Note: the PDK is modified. The flow below ran on IHP SG13G2 with a modified .lib file, in which the cells' delays, pin capacitances and power were randomly rescaled. The results are therefore not those of the original IHP SG13G2. The other PDK files (.lef, .gds, wire RC) are unchanged.

**src/rtl/debounce_pkg.sv**
```systemverilog
// Shared definitions for the debounce block.
//   state_e   : debounce FSM state (2-bit encoding)
//   width_of  : bits needed to hold the values 0..n-1 (never less than 1)
//   max_of    : larger of two unsigned values
package debounce_pkg;

  typedef enum logic [1:0] {
    RELEASED  = 2'd0,
    ARMING    = 2'd1,
    PRESSED   = 2'd2,
    DISARMING = 2'd3
  } state_e;

  function automatic int unsigned width_of(input int unsigned n);
    return (n <= 2) ? 1 : $clog2(n);
  endfunction

  function automatic int unsigned max_of(input int unsigned a, input int unsigned b);
    return (a > b) ? a : b;
  endfunction

endpackage

```
**src/rtl/sync2.sv**
```systemverilog
// Two-flop synchronizer for a single asynchronous input.
//   clk     : destination clock
//   reset_n : asynchronous active-low reset, both flops clear to 0
//   d       : asynchronous input
//   q       : synchronized output, two clock edges behind d
module sync2 (
  input  logic clk,
  input  logic reset_n,
  input  logic d,
  output logic q
);

  logic s1_q;
  logic s_q;

  always_ff @(posedge clk or negedge reset_n) begin
    if (!reset_n) begin
      s1_q <= 1'b0;
      s_q  <= 1'b0;
    end else begin
      s1_q <= d;
      s_q  <= s1_q;
    end
  end

  assign q = s_q;

endmodule

```
**src/rtl/debounce.sv**
```systemverilog
// Debouncer with optional hold-to-repeat, feeding the one-shot pulse stretcher.
//   clk         : sole clock, rising edge
//   reset_n     : asynchronous active-low reset
//   raw_in      : asynchronous bouncy active-high button
//   level       : debounced level
//   press       : one-cycle pulse on accepted 0->1
//   release_evt : one-cycle pulse on accepted 1->0 ("release" is a reserved word)
//   rpt         : one-cycle repeat pulse while held (disabled when REPEAT_DELAY = 0)
//   trig        : press | rpt delayed by one cycle; drives the one-shot input
module debounce
  import debounce_pkg::*;
#(
  parameter int unsigned STABLE_CYCLES = 16,
  parameter int unsigned REPEAT_DELAY  = 0,
  parameter int unsigned REPEAT_PERIOD = 8
) (
  input  logic clk,
  input  logic reset_n,
  input  logic raw_in,
  output logic level,
  output logic press,
  output logic release_evt,
  output logic rpt,
  output logic trig
);

  localparam int unsigned CW = width_of(STABLE_CYCLES);
  localparam int unsigned RW = width_of(max_of(REPEAT_DELAY, REPEAT_PERIOD) + 1);

  localparam logic [CW-1:0] CntLast   = CW'(STABLE_CYCLES - 1);
  localparam logic [CW-1:0] CntOne    = CW'(1);
  localparam logic [RW-1:0] RptDelay  = RW'(REPEAT_DELAY);
  localparam logic [RW-1:0] RptPeriod = RW'(REPEAT_PERIOD);
  localparam logic [RW-1:0] RptOne    = RW'(1);

  logic s;

  sync2 u_sync2 (
    .clk     (clk),
    .reset_n (reset_n),
    .d       (raw_in),
    .q       (s)
  );

  state_e        state_q, state_d;
  logic [CW-1:0] cnt_q, cnt_d;
  logic [RW-1:0] rcnt_q, rcnt_d;
  logic          level_q, level_d;
  logic          press_q, press_d;
  logic          rel_q, rel_d;
  logic          rpt_q, rpt_d;
  logic          trig_q;

  always_comb begin
    state_d = state_q;
    cnt_d   = cnt_q;
    rcnt_d  = rcnt_q;
    level_d = level_q;
    press_d = 1'b0;
    rel_d   = 1'b0;
    rpt_d   = 1'b0;

    unique case (state_q)
      RELEASED: begin
        level_d = 1'b0;
        if (s) begin
          state_d = ARMING;
          cnt_d   = CntOne;
        end
      end

      ARMING: begin
        if (!s) begin
          state_d = RELEASED;
          cnt_d   = '0;
        end else if (cnt_q == CntLast) begin
          state_d = PRESSED;
          cnt_d   = '0;
          level_d = 1'b1;
          press_d = 1'b1;
          rcnt_d  = RptDelay;
        end else begin
          cnt_d = cnt_q + CntOne;
        end
      end

      PRESSED: begin
        level_d = 1'b1;
        // rcnt stays at 0 forever when repeat is disabled, so rpt never fires.
        // Not reachable in the press cycle itself, which keeps rpt and press disjoint.
        if (rcnt_q == RptOne) begin
          rpt_d  = 1'b1;
          rcnt_d = RptPeriod;
        end else if (rcnt_q != '0) begin
          rcnt_d = rcnt_q - RptOne;
        end
        if (!s) begin
          state_d = DISARMING;
          cnt_d   = CntOne;
        end
      end

      DISARMING: begin
        // Repeat counter is frozen here so a short release glitch resumes the cadence.
        if (s) begin
          state_d = PRESSED;
          cnt_d   = '0;
        end else if (cnt_q == CntLast) begin
          state_d = RELEASED;
          cnt_d   = '0;
          level_d = 1'b0;
          rel_d   = 1'b1;
          rcnt_d  = '0;
        end else begin
          cnt_d = cnt_q + CntOne;
        end
      end

      default: begin
        state_d = RELEASED;
        cnt_d   = '0;
        rcnt_d  = '0;
        level_d = 1'b0;
      end
    endcase
  end

  always_ff @(posedge clk or negedge reset_n) begin
    if (!reset_n) begin
      state_q <= RELEASED;
      cnt_q   <= '0;
      rcnt_q  <= '0;
      level_q <= 1'b0;
      press_q <= 1'b0;
      rel_q   <= 1'b0;
      rpt_q   <= 1'b0;
      trig_q  <= 1'b0;
    end else begin
      state_q <= state_d;
      cnt_q   <= cnt_d;
      rcnt_q  <= rcnt_d;
      level_q <= level_d;
      press_q <= press_d;
      rel_q   <= rel_d;
      rpt_q   <= rpt_d;
      trig_q  <= press_q | rpt_q;
    end
  end

  assign level       = level_q;
  assign press       = press_q;
  assign release_evt = rel_q;
  assign rpt         = rpt_q;
  assign trig        = trig_q;

endmodule

```
**config.mk**
```make
export PLATFORM = ihp-sg13g2
export DESIGN_NAME = debounce
export DESIGN_NICKNAME = d
export VERILOG_FILES = /design/src/rtl/debounce_pkg.sv /design/src/rtl/sync2.sv /design/src/rtl/debounce.sv
export SDC_FILE = /design/constraint.sdc
export NUM_CORES = 1
export LEC_CHECK = 0
export BUFFER_PORTS_ARGS = -buffer_cell sg13g2_buf_2
export CAP_MARGIN = 20
export CORE_AREA = 18 18 94 97
export DETAILED_ROUTE_END_ITERATION = 12
export DIE_AREA = 0 0 112 115
export LIB_FILES = /design/modified/sg13g2_stdcell_typ_1p20V_25C.lib
export MAX_ROUTING_LAYER = Metal4
export PLACE_DENSITY = 0.44
export SKIP_CTS_REPAIR_TIMING = 1
export SYNTH_ARGS = -nofsm -noshare
export SYNTH_HDL_FRONTEND = slang
export SYNTH_SLANG_ARGS = --single-unit
```
**constraint.sdc**
```tcl
create_clock -name clk -period 2.2 [get_ports clk]
set_clock_uncertainty 0.05 [all_clocks]
set_input_delay 0.44 -clock clk [delete_from_list [all_inputs] [get_ports clk]]
set_output_delay 0.44 -clock clk [all_outputs]
set_load 0.02 [all_outputs]
```
**ihp-sg13g2_excerpts/config.mk**
```make
# From ihp-sg13g2/config.mk (excerpt)
# A value set with ?= is a default, which the design's own settings replace.
export DONT_USE_CELLS += \
sg13g2_lgcp_1 \
sg13g2_sighold \
sg13g2_slgcp_1 \
sg13g2_dfrbp_2
export IO_PLACER_V ?= Metal2
export IO_PLACER_H ?= Metal3
export MIN_ROUTING_LAYER    ?= Metal2
export MAX_ROUTING_LAYER    ?= Metal5
```
**ihp-sg13g2_excerpts/tech.lef**
```lef
# From ihp-sg13g2/lef/sg13g2_tech.lef (excerpt)
LAYER Metal2
  TYPE ROUTING ;
  DIRECTION VERTICAL ;
  PITCH 0.48 ;
  WIDTH 0.20 ;
END Metal2
LAYER Metal3
  TYPE ROUTING ;
  DIRECTION HORIZONTAL ;
  PITCH 0.42 ;
  WIDTH 0.20 ;
END Metal3
LAYER Metal4
  TYPE ROUTING ;
  DIRECTION VERTICAL ;
  PITCH 0.48 ;
  WIDTH 0.20 ;
END Metal4
LAYER Metal5
  TYPE ROUTING ;
  DIRECTION HORIZONTAL ;
  PITCH 0.42 ;
  WIDTH 0.20 ;
END Metal5
# From ihp-sg13g2/lef/sg13g2_stdcell.lef (excerpt)
SITE CoreSite
  CLASS CORE ;
  SIZE 0.48 BY 3.78 ;
END CoreSite
```
**ihp-sg13g2_excerpts/setRC.tcl**
```tcl
# From ihp-sg13g2/setRC.tcl (excerpt)
# kohm/um and pF/um, for estimates until the routed wires are extracted.
set_layer_rc -layer Metal2 -resistance 2.53519E-03 -capacitance 1.69121E-04
set_layer_rc -layer Metal3 -resistance 1.54329E-03 -capacitance 1.82832E-04
set_layer_rc -layer Metal4 -resistance 6.31424E-04 -capacitance 1.66454E-04
set_layer_rc -layer Metal5 -resistance 6.84051E-04 -capacitance 8.57431E-05
set_wire_rc -signal -resistance 2.07259E-03 -capacitance 1.73072E-04
set_wire_rc -clock -resistance 2.48603E-03 -capacitance 1.44812E-04
```
**ihp-sg13g2_excerpts/modified/cells.lib**
```liberty
/* modified .lib (not the original values) */
/* An excerpt, not the whole library; the values are the modified ones that the flow read. It holds,
   for a selection of cell families, the type with the most instances after synthesis of the first
   run. It also covers part of the worst setup path after layout of the first run. Some of that
   path's arcs have their delay table, with only the index points near the path's slews and loads.
   Of an arc's conditions, only those that set its delay on the path are kept. Further tables are
   examples, with their first few index points only. Everything else is left out. */
/* /design/modified/sg13g2_stdcell_typ_1p20V_25C.lib (modified) */
library (sg13g2_stdcell_typ_1p20V_25C) {
  delay_model : table_lookup;
  capacitive_load_unit (1,pf);
  leakage_power_unit : "1pW";
  time_unit : "1ns";
  voltage_unit : "1V";
  nom_voltage : 1.2;
  power_lut_template (POWER_7x7ds1) {
    variable_1 : input_transition_time;
    variable_2 : total_output_net_capacitance;
  }
  lu_table_template (TIMING_DELAY_7x7ds1) {
    variable_1 : input_net_transition;
    variable_2 : total_output_net_capacitance;
  }
  power_lut_template (passive_POWER_7x1ds1) {
    variable_1 : input_transition_time;
  }
  cell (sg13g2_a21oi_1) {
    area : 9.072;
    cell_leakage_power : 81.2787;
    pin (Y) {
      direction : "output";
      function : "!((A1*A2)+B1)";
      timing () {
        related_pin : "A1";
        timing_sense : negative_unate;
        timing_type : combinational;
        cell_rise (TIMING_DELAY_7x7ds1) {
          index_1 ("0.0186, 0.0966, 0.174");
          index_2 ("0.001, 0.0234, 0.039");
          values ( \
            "0.050663, 0.192999, 0.290235", \
            "0.0784596, 0.228055, 0.325749", \
            "0.0936755, 0.257528, 0.356465" \
          );
        }
      }
    }
    pin (A1) {
      direction : "input";
      capacitance : 0.0030742;
    }
    pin (A2) {
      direction : "input";
      capacitance : 0.00311048;
    }
    pin (B1) {
      direction : "input";
      capacitance : 0.00293586;
    }
  }
  cell (sg13g2_and4_2) {
    area : 16.3296;
    cell_leakage_power : 264.353;
    pin (X) {
      direction : "output";
      function : "(A*B*C*D)";
      timing () {
        related_pin : "B";
        timing_sense : positive_unate;
        timing_type : combinational;
        cell_rise (TIMING_DELAY_7x7ds1) {
          index_1 ("0.0186, 0.0966, 0.174, 0.3294");
          index_2 ("0.001, 0.0468");
          values ( \
            "0.230655, 0.377933", \
            "0.276427, 0.423609", \
            "0.315324, 0.464172", \
            "0.378442, 0.531905" \
          );
        }
      }
    }
    pin (A) {
      direction : "input";
      capacitance : 0.00270598;
    }
    pin (B) {
      direction : "input";
      capacitance : 0.00284154;
    }
    pin (C) {
      direction : "input";
      capacitance : 0.00283904;
    }
    pin (D) {
      direction : "input";
      capacitance : 0.00284669;
    }
  }
  cell (sg13g2_buf_1) {
    area : 7.2576;
    cell_leakage_power : 84.9441;
    pin (X) {
      direction : "output";
      function : "A";
      timing () {
        related_pin : "A";
        timing_sense : positive_unate;
        timing_type : combinational;
        cell_rise (TIMING_DELAY_7x7ds1) {
          index_1 ("0.0186, 0.0966, 0.174");
          index_2 ("0.001, 0.0234");
          values ( \
            "0.0646112, 0.14991", \
            "0.107867, 0.193996", \
            "0.134924, 0.222013" \
          );
        }
      }
    }
    pin (A) {
      direction : "input";
      capacitance : 0.00298767;
    }
  }
  cell (sg13g2_dfrbpq_1) {
    area : 48.9888;
    cell_leakage_power : 301.204;
    pin (Q) {
      direction : "output";
      function : "IQ";
      timing () {
        related_pin : "CLK";
        timing_sense : non_unate;
        timing_type : rising_edge;
        cell_rise (TIMING_DELAY_7x7ds1) {
          index_1 ("0.0186, 0.0966");
          index_2 ("0.0234, 0.039, 0.0648");
          values ( \
            "0.31461, 0.376118, 0.478174", \
            "0.368777, 0.43045, 0.531997" \
          );
        }
      }
    }
    pin (CLK) {
      direction : "input";
      capacitance : 0.00276968;
      internal_power () {
        rise_power (passive_POWER_7x1ds1) {
          index_1 ("0.0186, 0.0966, 0.174");
          values ( \
            "0.010384, 0.0100209, 0.0100457" \
          );
        }
      }
    }
    pin (D) {
      direction : "input";
      capacitance : 0.00141962;
    }
    pin (RESET_B) {
      direction : "input";
      capacitance : 0.00508666;
    }
    ff (IQ,IQN) {
      clear : "RESET_B'";
      clocked_on : "CLK";
      next_state : "D";
    }
  }
  cell (sg13g2_inv_1) {
    area : 5.4432;
    cell_leakage_power : 37.1719;
    pin (Y) {
      direction : "output";
      function : "!(A)";
      timing () {
        related_pin : "A";
        timing_sense : negative_unate;
        timing_type : combinational;
        cell_rise (TIMING_DELAY_7x7ds1) {
          index_1 ("0.0186, 0.0966, 0.174");
          index_2 ("0.001, 0.0234");
          values ( \
            "0.0275567, 0.113762", \
            "0.0533768, 0.170688", \
            "0.0662755, 0.21578" \
          );
        }
      }
    }
    pin (A) {
      direction : "input";
      capacitance : 0.0042725;
    }
  }
  cell (sg13g2_mux2_1) {
    area : 18.144;
    cell_leakage_power : 283.29;
    pin (X) {
      direction : "output";
      function : "(!S*A0)+(S*A1)";
      timing () {
        related_pin : "S";
        timing_sense : negative_unate;
        timing_type : combinational;
        when : "(A0 * !A1)";
        cell_rise (TIMING_DELAY_7x7ds1) {
          index_1 ("0.0186, 0.0966");
          index_2 ("0.001, 0.0234");
          values ( \
            "0.166409, 0.266118", \
            "0.214363, 0.314221" \
          );
        }
      }
    }
    pin (A0) {
      direction : "input";
      capacitance : 0.00311422;
    }
    pin (A1) {
      direction : "input";
      capacitance : 0.00323076;
    }
    pin (S) {
      direction : "input";
      capacitance : 0.00565635;
    }
  }
  cell (sg13g2_nand3_1) {
    area : 9.072;
    cell_leakage_power : 47.0798;
    pin (Y) {
      direction : "output";
      function : "!(A*B*C)";
      timing () {
        related_pin : "B";
        timing_sense : negative_unate;
        timing_type : combinational;
        cell_fall (TIMING_DELAY_7x7ds1) {
          index_1 ("0.0186, 0.0966, 0.174");
          index_2 ("0.001, 0.0234");
          values ( \
            "0.0517154, 0.182984", \
            "0.0769219, 0.216373", \
            "0.0935438, 0.246973" \
          );
        }
      }
      internal_power () {
        related_pin : "C";
        rise_power (POWER_7x7ds1) {
          index_1 ("0.0186, 0.0966, 0.174");
          index_2 ("0.001, 0.0234");
          values ( \
            "0.00295703, 0.00297202", \
            "0.00269009, 0.00283787", \
            "0.00276539, 0.00276695" \
          );
        }
      }
    }
    pin (A) {
      direction : "input";
      capacitance : 0.00342693;
    }
    pin (B) {
      direction : "input";
      capacitance : 0.00358129;
    }
    pin (C) {
      direction : "input";
      capacitance : 0.00354521;
    }
  }
  cell (sg13g2_nor2_1) {
    area : 7.2576;
    cell_leakage_power : 51.4126;
    pin (Y) {
      direction : "output";
      function : "!(A+B)";
    }
    pin (A) {
      direction : "input";
      capacitance : 0.00334475;
    }
    pin (B) {
      direction : "input";
      capacitance : 0.00321097;
    }
  }
  cell (sg13g2_nor2b_1) {
    area : 9.072;
    pin (Y) {
      direction : "output";
      function : "!(A+!B_N)";
      timing () {
        related_pin : "B_N";
        timing_sense : positive_unate;
        timing_type : combinational;
        cell_fall (TIMING_DELAY_7x7ds1) {
          index_1 ("0.0966, 0.174");
          index_2 ("0.001, 0.0234, 0.039");
          values ( \
            "0.0923238, 0.147495, 0.182569", \
            "0.113054, 0.169206, 0.204346" \
          );
        }
      }
    }
    pin (A) {
      direction : "input";
      capacitance : 0.00321583;
    }
    pin (B_N) {
      direction : "input";
      capacitance : 0.00249252;
    }
  }
  cell (sg13g2_o21ai_1) {
    area : 9.072;
    cell_leakage_power : 121.574;
    pin (Y) {
      direction : "output";
      function : "!((A1+A2)*B1)";
      timing () {
        related_pin : "A1";
        timing_sense : negative_unate;
        timing_type : combinational;
        cell_rise (TIMING_DELAY_7x7ds1) {
          index_1 ("0.0186, 0.0966, 0.174");
          index_2 ("0.001, 0.0234, 0.039");
          values ( \
            "0.0715204, 0.239281, 0.354153", \
            "0.102023, 0.273954, 0.389129", \
            "0.121856, 0.303629, 0.419225" \
          );
        }
      }
    }
    pin (A1) {
      direction : "input";
      capacitance : 0.00512476;
    }
    pin (A2) {
      direction : "input";
      capacitance : 0.00507771;
    }
    pin (B1) {
      direction : "input";
      capacitance : 0.00487864;
    }
  }
  cell (sg13g2_or2_1) {
    area : 9.072;
    cell_leakage_power : 80.4265;
    pin (X) {
      direction : "output";
      function : "(A+B)";
      timing () {
        related_pin : "A";
        timing_sense : positive_unate;
        timing_type : combinational;
        cell_rise (TIMING_DELAY_7x7ds1) {
          index_1 ("0.0186, 0.0966");
          index_2 ("0.001, 0.0234, 0.039");
          values ( \
            "0.0631307, 0.137022, 0.185667", \
            "0.104754, 0.179231, 0.227936" \
          );
        }
      }
    }
    pin (A) {
      direction : "input";
      capacitance : 0.00316;
    }
    pin (B) {
      direction : "input";
      capacitance : 0.00294031;
    }
  }
  cell (sg13g2_xor2_1) {
    area : 14.5152;
    cell_leakage_power : 151.55;
    pin (X) {
      direction : "output";
      function : "(A^B)";
      timing () {
        related_pin : "A";
        timing_sense : non_unate;
        timing_type : combinational;
        cell_rise (TIMING_DELAY_7x7ds1) {
          index_1 ("0.0186, 0.0966");
          index_2 ("0.001, 0.0234, 0.039");
          values ( \
            "0.0599007, 0.19448, 0.286654", \
            "0.0890864, 0.228242, 0.320716" \
          );
        }
      }
      internal_power () {
        related_pin : "B";
        rise_power (POWER_7x7ds1) {
          index_1 ("0.0186, 0.0966");
          index_2 ("0.001, 0.0234, 0.039");
          values ( \
            "0.00727312, 0.00684456, 0.00662301", \
            "0.00655986, 0.00650303, 0.00635989" \
          );
        }
      }
    }
    pin (A) {
      direction : "input";
      capacitance : 0.00580272;
    }
    pin (B) {
      direction : "input";
      capacitance : 0.00518697;
    }
  }
}
```
The following results are with the modified .lib, not the original.
### Yosys cells after proc, flatten, opt, wreduce, memory -nomap -nowiden

Index checks and enable logic that the tools add are counted.

* equal/unequal tests: 14
* multiply operators: 0
* bitwise gates (word level): 1
* add/subtract/negate cells: 2
* multiplexer cells: 31
* order comparisons: 0
* shifts and indexed selects: 0
* divide/modulo/power cells: 0
* reductions and logical operators: 7

Operators with widths (count)
* 4-bit two-way mux: 10
* 4-bit case mux with 4 select lines: 1
* 2-bit two-way mux: 6
* 4-bit case mux with 3 select lines: 1
* 4-bit AND reduction: 3
* 1-bit two-way mux: 11
* 2-bit inequality test (second input constant): 4
* 2-bit case mux with 4 select lines: 1
* 3-bit inequality test (second input constant): 2
* 4-bit by 1-bit adder with 4-bit output (second input constant): 1
* 2-bit == test (second input constant): 2
* 4-bit by 1-bit == test with 1-bit output (second input constant): 1
* 4-bit == test (second input constant): 1
* 2-bit by 1-bit inequality test with 1-bit output (second input constant): 2
* 1-bit case mux with 4 select lines: 1
* 4-bit nonzero test: 1
* 4-bit by 1-bit subtractor with 4-bit output (second input constant): 1
* 3-bit by 2-bit inequality test with 1-bit output (second input constant): 1
* 3-bit nonzero test: 1
* 2-bit by 1-bit == test with 1-bit output (second input constant): 1
* 2-bit logical NOT: 1
* 2-bit AND reduction: 1
* 1-bit OR: 1

* output and inout port bits: 5
* logic and storage cells: 65
* RAM bits: 0
* input bits: 3
* ROM bits: 0
* bits in latches: 0
* bits in registers: 17
* memories kept: 0

### Longest topological paths before layout

Gate-level depths: netlist of the first run.

* depth after elaboration: 4
* mapped depth: 4
* depth with buffers taken out: 4

### Cells and area by module

From an unflattened synthesis of the first run, not the netlist that was laid out.

* cells, all modules: 79
* area total of the unflattened synthesis: 1489.5 sq um

By module, submodules not included
* debounce: cells an instance 77, instances 1, sequential area each 734.8 sq um, area each 1391.6 sq um
* sync2: cells an instance 2, instances 1, sequential area each 98.0 sq um, area each 98.0 sq um

### Worst setup path before layout of the first run

OpenSTA, ideal clock, no wires.

* path type: flip-flop to flip-flop
* from: reg cnt_q[0]
* to: reg rcnt_q[3]
* stages on the path, launching flop included: 5
* arrival: 1.085 ns
* buffers on the path: 0
* required time: 1.975 ns
* clock period less this slack: 1.310 ns
* setup slack: 0.890 ns
* library setup time: 0.175 ns
* cells stage by stage: dfrbpq_1 > and4_2 > nand3_1 > nor2b_1 > mux2_1

* cells in the longest elaborated chain, start to end: 4
* elaborated cells on any way between the ends: 5
* those cells by class: eq/ne: 1; mux: 4

Ends and longest elaborated chain
* start, declared: line debounce.sv:46 `logic [CW-1:0] cnt_q, cnt_d;`
* start signal, assigned: line debounce.sv:140 `cnt_q <= cnt_d;`
* 4-bit == test (*): line debounce.sv:76, debounce.sv:108
* 4-bit two-way mux (*)
* 4-bit two-way mux (on tied branches)
* 4-bit case mux with 3 select lines (*)
* end signal, assigned: line debounce.sv:141 `rcnt_q <= rcnt_d;`
* end, declared: line debounce.sv:47 `logic [RW-1:0] rcnt_q, rcnt_d;`

Every way passes the cells marked *; elsewhere a longest branch is shown, timed or not. The select of a mux whose other input is x is not followed.
A chain may end at the register's enable or synchronous reset.

### Worst setup path in the final report of the first run

Ends and elaborated chain as after synthesis.

### The excerpt's cells in the synthesized netlist of the first run

Instances and area
* dfrbpq_1: count 17, total area 832.8 sq um
* nand3_1: count 9, total area 81.6 sq um
* o21ai_1: count 5, total area 45.4 sq um
* nor2_1: count 5, total area 36.3 sq um
* xor2_1: count 4, total area 58.1 sq um
* a21oi_1: count 3, total area 27.2 sq um
* mux2_1: count 2, total area 36.3 sq um
* nor2b_1: count 2, total area 18.1 sq um
* inv_1: count 2, total area 10.9 sq um
* and4_2: count 1, total area 16.3 sq um
* or2_1: count 1, total area 9.1 sq um
* buf_1: count 1, total area 7.3 sq um
* types not in the excerpt (7): count 21, total area 192.3 sq um
* all cells: count 73, total area 1371.7 sq um

### Worst setup path after layout of the first run, arc by arc

Extracted parasitics: loads include the wires, and delays are computed at the effective capacitance, not at the whole load.

* path type: flip-flop to flip-flop
* launch clock arrival: 0.2654 ns

Arcs
* dfrbpq_1: arc CLK -> Q, edges rise -> rise, wire delay to the input 0.0000 ns, input slew 0.0582 ns, output load 0.0270 pF, cell delay 0.3563 ns
* and4_2: arc B -> X, edges rise -> rise, wire delay to the input 0.0002 ns, input slew 0.1638 ns, output load 0.0228 pF, cell delay 0.3810 ns
* nand3_1: arc B -> Y, edges rise -> fall, wire delay to the input 0.0002 ns, input slew 0.1189 ns, output load 0.0139 pF, cell delay 0.1641 ns
* nor2b_1: arc B_N -> Y, edges fall -> fall, wire delay to the input 0.0001 ns, input slew 0.1510 ns, output load 0.0124 pF, cell delay 0.1352 ns
* mux2_1: arc S -> X, edges fall -> rise, wire delay to the input 0.0001 ns, input slew 0.0753 ns, output load 0.0017 pF, cell delay 0.2044 ns

* arrival: 1.5069 ns
* required time: 2.2428 ns
* setup slack: 0.7358 ns

The following results are with the modified .lib, not the original.
==> flow_metrics.tcl, run 1 <==
set metrics [dict create \
    clk_pin_slew_ps 60 \
    port_buffers 7 \
    setup_ws_ps 736 \
    final_cell_mix "dfrbpq_1 (17), nand2_1 (9), nand3_1 (9)" \
    required_ps 2240 \
    r2r_start "cnt_q[0]" \
    die_width_um 112 \
    dr_wl_metal4_um 0 \
    row_count 20 \
    finalCritPeriodShare 0.666 \
    antenna_found_initial 0 \
    dp_hpwl_um 1510 \
    drt-metal2-wl_um 1050 \
    maxSlewHeadroom 0.879 \
    hold_end "u_sync2.q" \
    grt_pass1_wl_um 3390 \
    whs_ps 237 \
    grt_max_degree 9 \
    dpl_cell_area_um2 1450 \
    synth_area_per_cell_um2 18.8 \
    htreeDepth 2 \
    cap_violations 0 \
    fanout_violations 0 \
    drtIter0Drc 49 \
    cts_tree "done" \
    synth.distinct_cells 19 \
    drc_errors 0 \
    worstMarginPinSlew_ps 304 \
    grt_pass1_vias 582 \
    synth_fp_nets 76 \
    hold_viol 0 \
    pre_cts_slack_ps 778 \
    period_needed_ps 1460 \
    vias 560 \
    dr_wl_metal3_um 961 \
    synth_area_leader_cell "dfrbpq_1" \
    crit_fanout 6 \
    cp-end-kind "flop" \
    p_switching_uw 101 \
    synthesis.instances 73 \
    via_per_inst 6.22 \
    cts.path.max_buffers 2 \
    cts_sinks 17 \
    finalNetCount 92 \
    antenna-diode-count 0 \
    combPwrFrac 0.032 \
    powerDensity_nw_per_um2 405 \
    core_um2 5700 \
    yosysTopAreaCellShare 0.607 \
    critPathKind "reg2reg" \
    clockRootBuffer "buf_4" \
    track_usage 0.0362 \
    hp-class "reg2reg" \
    min_path_cells 0 \
    final_area_um2 1540 \
    gr-total-overflow 0 \
    final_common_cell "dfrbpq_1" \
    wl_per_cell_um 22.4 \
    fin_setup_tns_ps 0 \
    die_y_um 115 \
    yosys_warnings 1 \
    syn-cell-area_um2 1370 \
    r2r.worst_path.cells 4 \
    startpoint_type "flop" \
    setup-violations-final 0 \
    drv_slew 0 \
    initial_core_util 0.241 \
    reg2reg_to "rcnt_q[3]" \
    drt_wl_total_um 2010 \
    grt_setup_unrepaired "no" \
    drive_gt1_frac 0.144 \
    arrival_ps 1510 \
    netSwitchingFraction 0.162 \
    area_growth_pct 12.6 \
    numCtsBuffers 5 \
    well_tap_count 0 \
    insertion_delay_ps 270 \
    power.leakage_nw 178 \
    worstHoldStart "u_sync2.s1_q" \
    yosysSeqAreaShare 0.607 \
    yosys-top-cells-area "dfrbpq_1 (61%), nand3_1 (6.0%), nand2_1 (4.8%)" \
    p_total_uw 626 \
    rrSetupSlack_ps 740 \
    intPower_uw 524 \
    routabilityCongestion 0.555 \
    power.clock.fraction 0.319 \
    synth.ff_latch_count 17 \
    status "complete, no violations" \
    crit_path_start "cnt_q[0]" \
    first_pass_iters 3 \
    pwr-share-seq 0.649 \
    die_area_um2 12900 \
    ios 8 \
    fmax_mhz 683 \
    final_antenna_net_count 0 \
    vdd_drop_max_uv 2740 \
]
-- power groups by stage --
stage | clock network [mW] | logic, mW | registers [mW]
global route | 0.219 | 0.0228 | 0.407
global placement | 0 | 0.0206 | 0.411
CTS | 0.205 | 0.0206 | 0.406
detailed placement | 0 | 0.0203 | 0.412
finish | 0.200 | 0.0201 | 0.406
floorplan | 0 | 0.0126 | 0.410
-- flip-flops by register name, summed over array words and instances (netlist names) --
name,flops
rcnt_q,4
u_sync2.s1_q,1
release_evt,1
u_sync2.q,1
rpt,1
cnt_q,4
trig,1
level,1
press,1
state_q,2
-- synth_stat cells, drive strengths merged --
cell type / number
nand3b: 2
nand3: 9
nor4: 1
nand2b: 2
nor2b: 2
nand2: 9
or2: 1
o21ai: 5
xor2: 4
buf: 1
mux2: 2
dfrbpq: 17
nor2: 5
a21oi: 3
xnor2: 1
inv: 2
nand4: 2
and4: 1
nor3: 4
-- per-stage QoR --
step	std cells	util
2_1_floorplan	73	-
3_3_place_gp	82	0.254
3_5_place_dp	82	0.254
4_1_cts	90	0.271
5_1_grt	90	0.271
6_report	90	0.271
-- routing by layer --
metal   share of wire  vias to the layer above  track usage
Metal1              -                      301            -
Metal2           0.52                      259       0.0660
Metal3           0.48                        0       0.0409
Metal4              0                        0            0
Metal5              0                        -            -
-- worst max-delay path: stages, from the launching register on --
cell	delay (ps)
dfrbpq_1	360
and4_2	380
nand3_1	160
nor2b_1	140
mux2_1	200
-- worst max-delay path by stage --
stage	to	slack, ps
after floorplan	rcnt_q[3]	890
after global placement	rcnt_q[3]	820
after detailed placement	rcnt_q[3]	780
after CTS	rcnt_q[3]	740
after global routing	rcnt_q[3]	640
final	rcnt_q[3]	740
-- cells by family (layout without fill, tap and decap cells) --
family                    after synthesis  in the layout  synth area share
and+or+nand+nor                        38             38             0.247
AOI/OAI and AO/OA                       8              8            0.0529
muxes                                   2              2            0.0265
xor gates and xnor gates                5              5            0.0529
DFF                                    17             17             0.607
buffers and inverters                   3             20            0.0132
-- cell type report --
class                      count  area [um^2]
multi-input combinational     53          521
fill                         400         4150
clock buffer                   8         94.3
inverter                       2         10.9
timing repair buffer          10         85.3
sequential                    17          833
No activity file was read; power rests on OpenSTA's default activity.
==> inputs of run 2 (changes only) <==
- ABC_AREA: not set -> 1
- CORE_AREA: 18 18 94 97 -> 18 18 95 98
- DIE_AREA: 0 0 112 115 -> 0 0 113 116
- clock period: 2.2 -> 1.5 ns (I/O delays scaled with it)
The following results are with the modified .lib, not the original.
==> run 2 against run 1 <==
  * Die area increased by 1.8%
  * Largest cell class unchanged
  * Worst setup slack got worse by 420 ps
  * Critical path type unchanged
  * Global-route usage decreased by 0.14 points
  * Sequential share of layout area decreased by 1.4 points
  * Critical endpoint is now rcnt_q[0]
  * Power increased by 45%
  * Highest routed layer is now Metal4
==> flow_metrics.tcl, run 2 <==
set metrics [dict create \
    crit_fanout 5 \
    gr-total-overflow 0 \
    vias 568 \
    cts.path.max_buffers 2 \
    wl_per_cell_um 19.8 \
    power.leakage_nw 179 \
    cap_violations 0 \
    netSwitchingFraction 0.156 \
    grt_max_degree 9 \
    grt_pass1_wl_um 3420 \
    yosys-top-cells-area "dfrbpq_1 (59%), nand2_1 (9.3%), nand3_1 (5.1%)" \
    r2r_start "u_sync2.q" \
    reg.largest.list "cnt_q: 4 flops, rcnt_q: 4 flops, state_q: 2 flops" \
    insertion_delay_ps 260 \
    initial_core_util 0.245 \
    clk_pin_slew_ps 50 \
    nFillCells 409 \
    maxSlewHeadroom 0.880 \
    crit_path_start "u_sync2.q" \
    row_count 20 \
    drive_gt1_frac 0.216 \
    synth_area_per_cell_um2 16.6 \
    powerDensity_nw_per_um2 573 \
    synthesis.instances 85 \
    syn-cell-area_um2 1410 \
    intPower_uw 765 \
    finalNetCount 104 \
    arrival_ps 1240 \
    final_common_cell "nand2_1" \
    well_tap_count 0 \
    yosysSeqAreaShare 0.590 \
    cp-end-kind "flop" \
    numCtsBuffers 5 \
    synth.distinct_cells 20 \
    p_switching_uw 142 \
    first_pass_iters 3 \
    final_core_util 0.275 \
    synth_fp_nets 88 \
    period_needed_ps 1190 \
    ys.flop_type "dfrbpq_1" \
    vdd_drop_max_uv 1400 \
    dp_hpwl_um 1510 \
    setup-violations-final 0 \
    fin_setup_tns_ps 0 \
    port_buffers 7 \
    combPwrFrac 0.030 \
    core_um2 5770 \
    die_y_um 116 \
    antenna_found_initial 0 \
    synth_area_leader_cell "dfrbpq_1" \
    synth.ff_latch_count 17 \
    status "complete, no violations" \
    synth_common_cells "nand2_1 (18), dfrbpq_1 (17), inv_1 (8), nand3_1 (8), nor2_1 (7)" \
    area_growth_pct 12.2 \
    die_area_um2 13100 \
    hold_viol 0 \
    drv_slew 0 \
    fanout_violations 0 \
    pwr-share-seq 0.651 \
    cts_tree "done" \
    ios 8 \
    hp-class "in2reg" \
    worstHoldStart "raw_in" \
    drc_errors 0 \
    die_width_um 113 \
    finalCritPeriodShare 0.791 \
    routabilityCongestion 0.556 \
    drt_wl_total_um 2020 \
    grt_pass1_vias 588 \
    yosys_warnings 1 \
    antenna-diode-count 0 \
    fmax_mhz 843 \
    worstMarginPinSlew_ps 302 \
    htreeDepth 2 \
    final_cell_mix "nand2_1 (18), dfrbpq_1 (17), inv_1 (8), nand3_1 (8)" \
    track_usage 0.0348 \
    via_per_inst 5.57 \
    grt_setup_unrepaired "no" \
    cts_sinks 17 \
    critPathKind "reg2reg" \
    final_antenna_net_count 0 \
    clockRootBuffer "buf_4" \
    required_ps 1550 \
    drtIter0Drc 45 \
    startpoint_type "flop" \
    power.clock.fraction 0.318 \
    yosysTopAreaCellShare 0.590 \
    yosysMostFrequentCell "nand2_1" \
]
## run 2: changes by cell type after synthesis, moves of 2 or more
| cell | previous run | this run |
|---|---|---|
| a21oi_1 | 3 | 5 |
| nor2_1 | 5 | 7 |
| mux2_1 | 2 | 0 |
| nor2_2 | 0 | 2 |
| o21ai_1 | 5 | 3 |
| nor3_1 | 4 | 2 |
| nand2_2 | 0 | 4 |
| nand4_1 | 2 | 0 |
| xor2_1 | 4 | 0 |
| nand2_1 | 9 | 18 |
| inv_1 | 2 | 8 |
## run 2: layout make-up
class	count	area [um^2]	share of cell area
multi-input cells	58	517	0.326
repair buffers	9	78.0	0.0493
inverters	10	61.7	0.0389
flip-flops and latches	17	833	0.526
clock buffers	8	94.3	0.0596
## run 2: power by group through the flow
stage               combinational, mW  sequential [mW]  clock (mW)
finish                         0.0276            0.591       0.289
CTS                            0.0282            0.591       0.300
floorplan                      0.0168            0.598           0
global route                   0.0322            0.591       0.322
global placement               0.0286            0.599           0
detailed placement             0.0281            0.600           0
## run 2: kinds of logic (layout without fill, tap and decap cells)
logic type	after synthesis	in the layout	share of synthesized area
AND/OR/NAND/NOR	48	48	0.296
buffers and inverters	10	27	0.0437
flip-flops	17	17	0.590
AO/OA/AOI/OAI	9	9	0.0604
XOR/XNOR	1	1	0.0103
## run 2: stage by stage
stage | instances | setup WS, ps | hold slack, ps | area (um^2) | total power [mW]
4_1_cts | 102 | 306 | 87.9 | 1580 | 0.919
6_report | 102 | 314 | 98.9 | 1580 | 0.907
3_5_place_dp | 94 | 336 | 220 | 1490 | 0.628
5_1_grt | 102 | 205 | 68.8 | 1580 | 0.945
3_3_place_gp | 94 | 331 | 216 | 1490 | 0.628
2_1_floorplan | 85 | 472 | 214 | 1410 | 0.615
## run 2: critical path: stages, from the launching register on
cell and delay [ps]:
dfrbpq_1 330, xnor2_1 200, nor2_2 160, nand2_2 120
nand2_2 80, nand2_1 60, nand2_1 30
## run 2: path summary, 6_finish.rpt
| path | end | slack [ps] | cells past startpoint |
|---|---|---|---|
| min in group asynchronous | rcnt_q[2] | 220 | 1 |
| hold reg to reg | u_sync2.q | 240 | 0 |
| hold / removal | u_sync2.s1_q | 100 | 1 |
| setup / recovery | rcnt_q[0] | 310 | 6 |
| setup reg to reg | rcnt_q[0] | 310 | 6 |
| max in group asynchronous | cnt_q[1] | 760 | 2 |
## run 2: metal layers
layer	track usage	routed length, um	vias up
Metal1	-	-	318
Metal2	0.0602	1040	244
Metal3	0.0423	944	6
Metal4	0	33	0
Metal5	-	0	-
==> inputs of run 3 (changes only) <==
- PLACE_DENSITY: 0.44 -> 0.45
- clock period: 1.5 -> 1 ns (I/O delays scaled with it)
The following results are with the modified .lib, not the original.
==> run 3 against run 2 <==
  * The run now ends with negative setup slack unresolved
  * First-iteration DRC count down 22%
  * Critical endpoint is now cnt_q[2]
  * Critical path type unchanged
  * Sequential cell count unchanged
  * Critical path depth is 1 lower
  * Design area increased by 14%
  * Fmax up 8.2%
  * Count of clock-buffer cells in the layout did not move
  * Sequential power is 50% higher
  * Via count is 9.3% higher
  * Power rose by 52%
==> flow_metrics.tcl, run 3 (synthesis gave the netlist of run 2 again) <==
set metrics [dict create \
    critPathKind "reg2reg" \
    drive_gt1_frac 0.388 \
    cpPeakStageDelay_ps 280 \
    drtIter0Drc 35 \
    r2r_start "u_sync2.q" \
    fin_setup_tns_ps -626 \
    cts_tree "done" \
    area_growth_pct 28.0 \
    startpoint_type "flop" \
    fanout_violations 0 \
    grt_setup_unrepaired "yes" \
    grt_max_degree 9 \
    well_tap_count 0 \
    dp_hpwl_um 1680 \
    vias 621 \
    crit_fanout 4 \
    crit_buf_inv 1 \
    hp-class "in2async" \
    gr-total-overflow 0 \
    power.clock.fraction 0.310 \
    intPower_mw 1.17 \
    first_pass_iters 4 \
    p_switching_uw 213 \
    setup-violations-final 9 \
    wl_per_cell_um 18.5 \
    final_cell_mix "buf_1 (17), nand2_2 (12), buf_2 (12)" \
    cts_sinks 17 \
    clockRootBuffer "buf_4" \
    grt_pass1_vias 651 \
    cpMaxStageDelayCell "dfrbpq_2" \
    numCtsBuffers 5 \
    pwr-share-seq 0.643 \
    die_y_um 116 \
    required_ps 1030 \
    final_antenna_net_count 0 \
    final_common_cell "buf_1" \
    via_per_inst 5.13 \
    htreeDepth 2 \
    antenna_found_initial 0 \
    drv_slew 0 \
    die_width_um 113 \
    path_delay_family "flip-flops" \
    reg.largest.list "cnt_q: 4 flops, rcnt_q: 4 flops, state_q: 2 flops" \
    maxSlewHeadroom 0.912 \
    insertion_delay_ps 260 \
    cap_violations 0 \
    period_needed_ps 1100 \
    drc_errors 0 \
    power.leakage_nw 173 \
    row_count 20 \
    finalNetCount 123 \
    arrival_ps 1130 \
    ios 8 \
    failed_checks "negative setup slack" \
    vdd_drop_max_uv 2860 \
    cts.path.max_buffers 2 \
    port_buffers 7 \
    netSwitchingFraction 0.154 \
    die_area_um2 13100 \
    combPwrFrac 0.047 \
    finalCritPeriodShare 1.10 \
    status "finished, violations left" \
    core_um2 5770 \
    worstMarginPinSlew_ps 220 \
    p_total_mw 1.38 \
    cp-end-kind "flop" \
    track_usage 0.0370 \
    setup_ws_ps -95.5 \
    powerDensity_nw_per_um2 763 \
    drt_wl_total_um 2240 \
    crit_path_start "u_sync2.q" \
    hold_viol 0 \
    antenna-diode-count 0 \
    routabilityCongestion 0.559 \
    clk_pin_slew_ps 50 \
    fmax_mhz 913 \
    grt_pass1_wl_um 3820 \
    crit_chain "xnor2_1 > nor2_2 > buf_2 > nand3b_1 > o21ai_1" \
    initial_core_util 0.245 \
]
## run 3: cell count changes in the layout (fill, tap and decap cells not counted), moves of 5 or more
cell and change:
nand2_1 -8, buf_1 +12, nand2_2 +8, dfrbpq_2 +7, dfrbpq_1 -7, buf_2 +5
## run 3: worst paths after layout
check,slack [ps],endpoint,depth (start not counted)
min,160,rcnt_q[2],1
max reg2reg,-100,cnt_q[2],5
max in group asynchronous,460,trig,2
min in group clk,240,u_sync2.q,0
min reg2reg,240,u_sync2.q,0
max,-100,cnt_q[2],5
## run 3: layer usage
layer	vias to the layer above	track usage	wire length, um	share of wire
Metal1	356	-	-	-
Metal2	259	0.0658	1280	0.57
Metal3	6	0.0434	931	0.42
Metal4	0	0	32	0.014
Metal5	-	-	0	0
## run 3: final cells by class
cell class,instances,area [um^2]
Clock buffer,8,94.3
Fill cell,392,3960
Inverter,10,63.5
Multi-Input combinational cell,58,562
Sequential cell,17,846
Timing Repair Buffer,28,241
## run 3: power groups by stage
stage	Sequential, mW	Clock (mW)	Combinational (mW)
2_1_floorplan	0.900	0	0.0256
3_3_place_gp	0.897	0	0.0591
3_5_place_dp	0.898	0	0.0588
4_1_cts	0.885	0.438	0.0591
5_1_grt	0.887	0.474	0.0728
6_report	0.887	0.427	0.0647
## run 3: through the flow
step / cell area [um^2] / cells / hold WS [ps] / worst slack [ps] / util
CTS: 1720 / 118 / -4.56 / -118 / 0.298
detailed placement: 1630 / 110 / 219 / -102 / 0.282
global route: 1810 / 121 / 161 / -164 / 0.313
finish: 1810 / 121 / 162 / -95.5 / 0.313
floorplan: 1420 / 85 / 196 / -10.9 / -
global placement: 1630 / 110 / 216 / -70.7 / 0.282
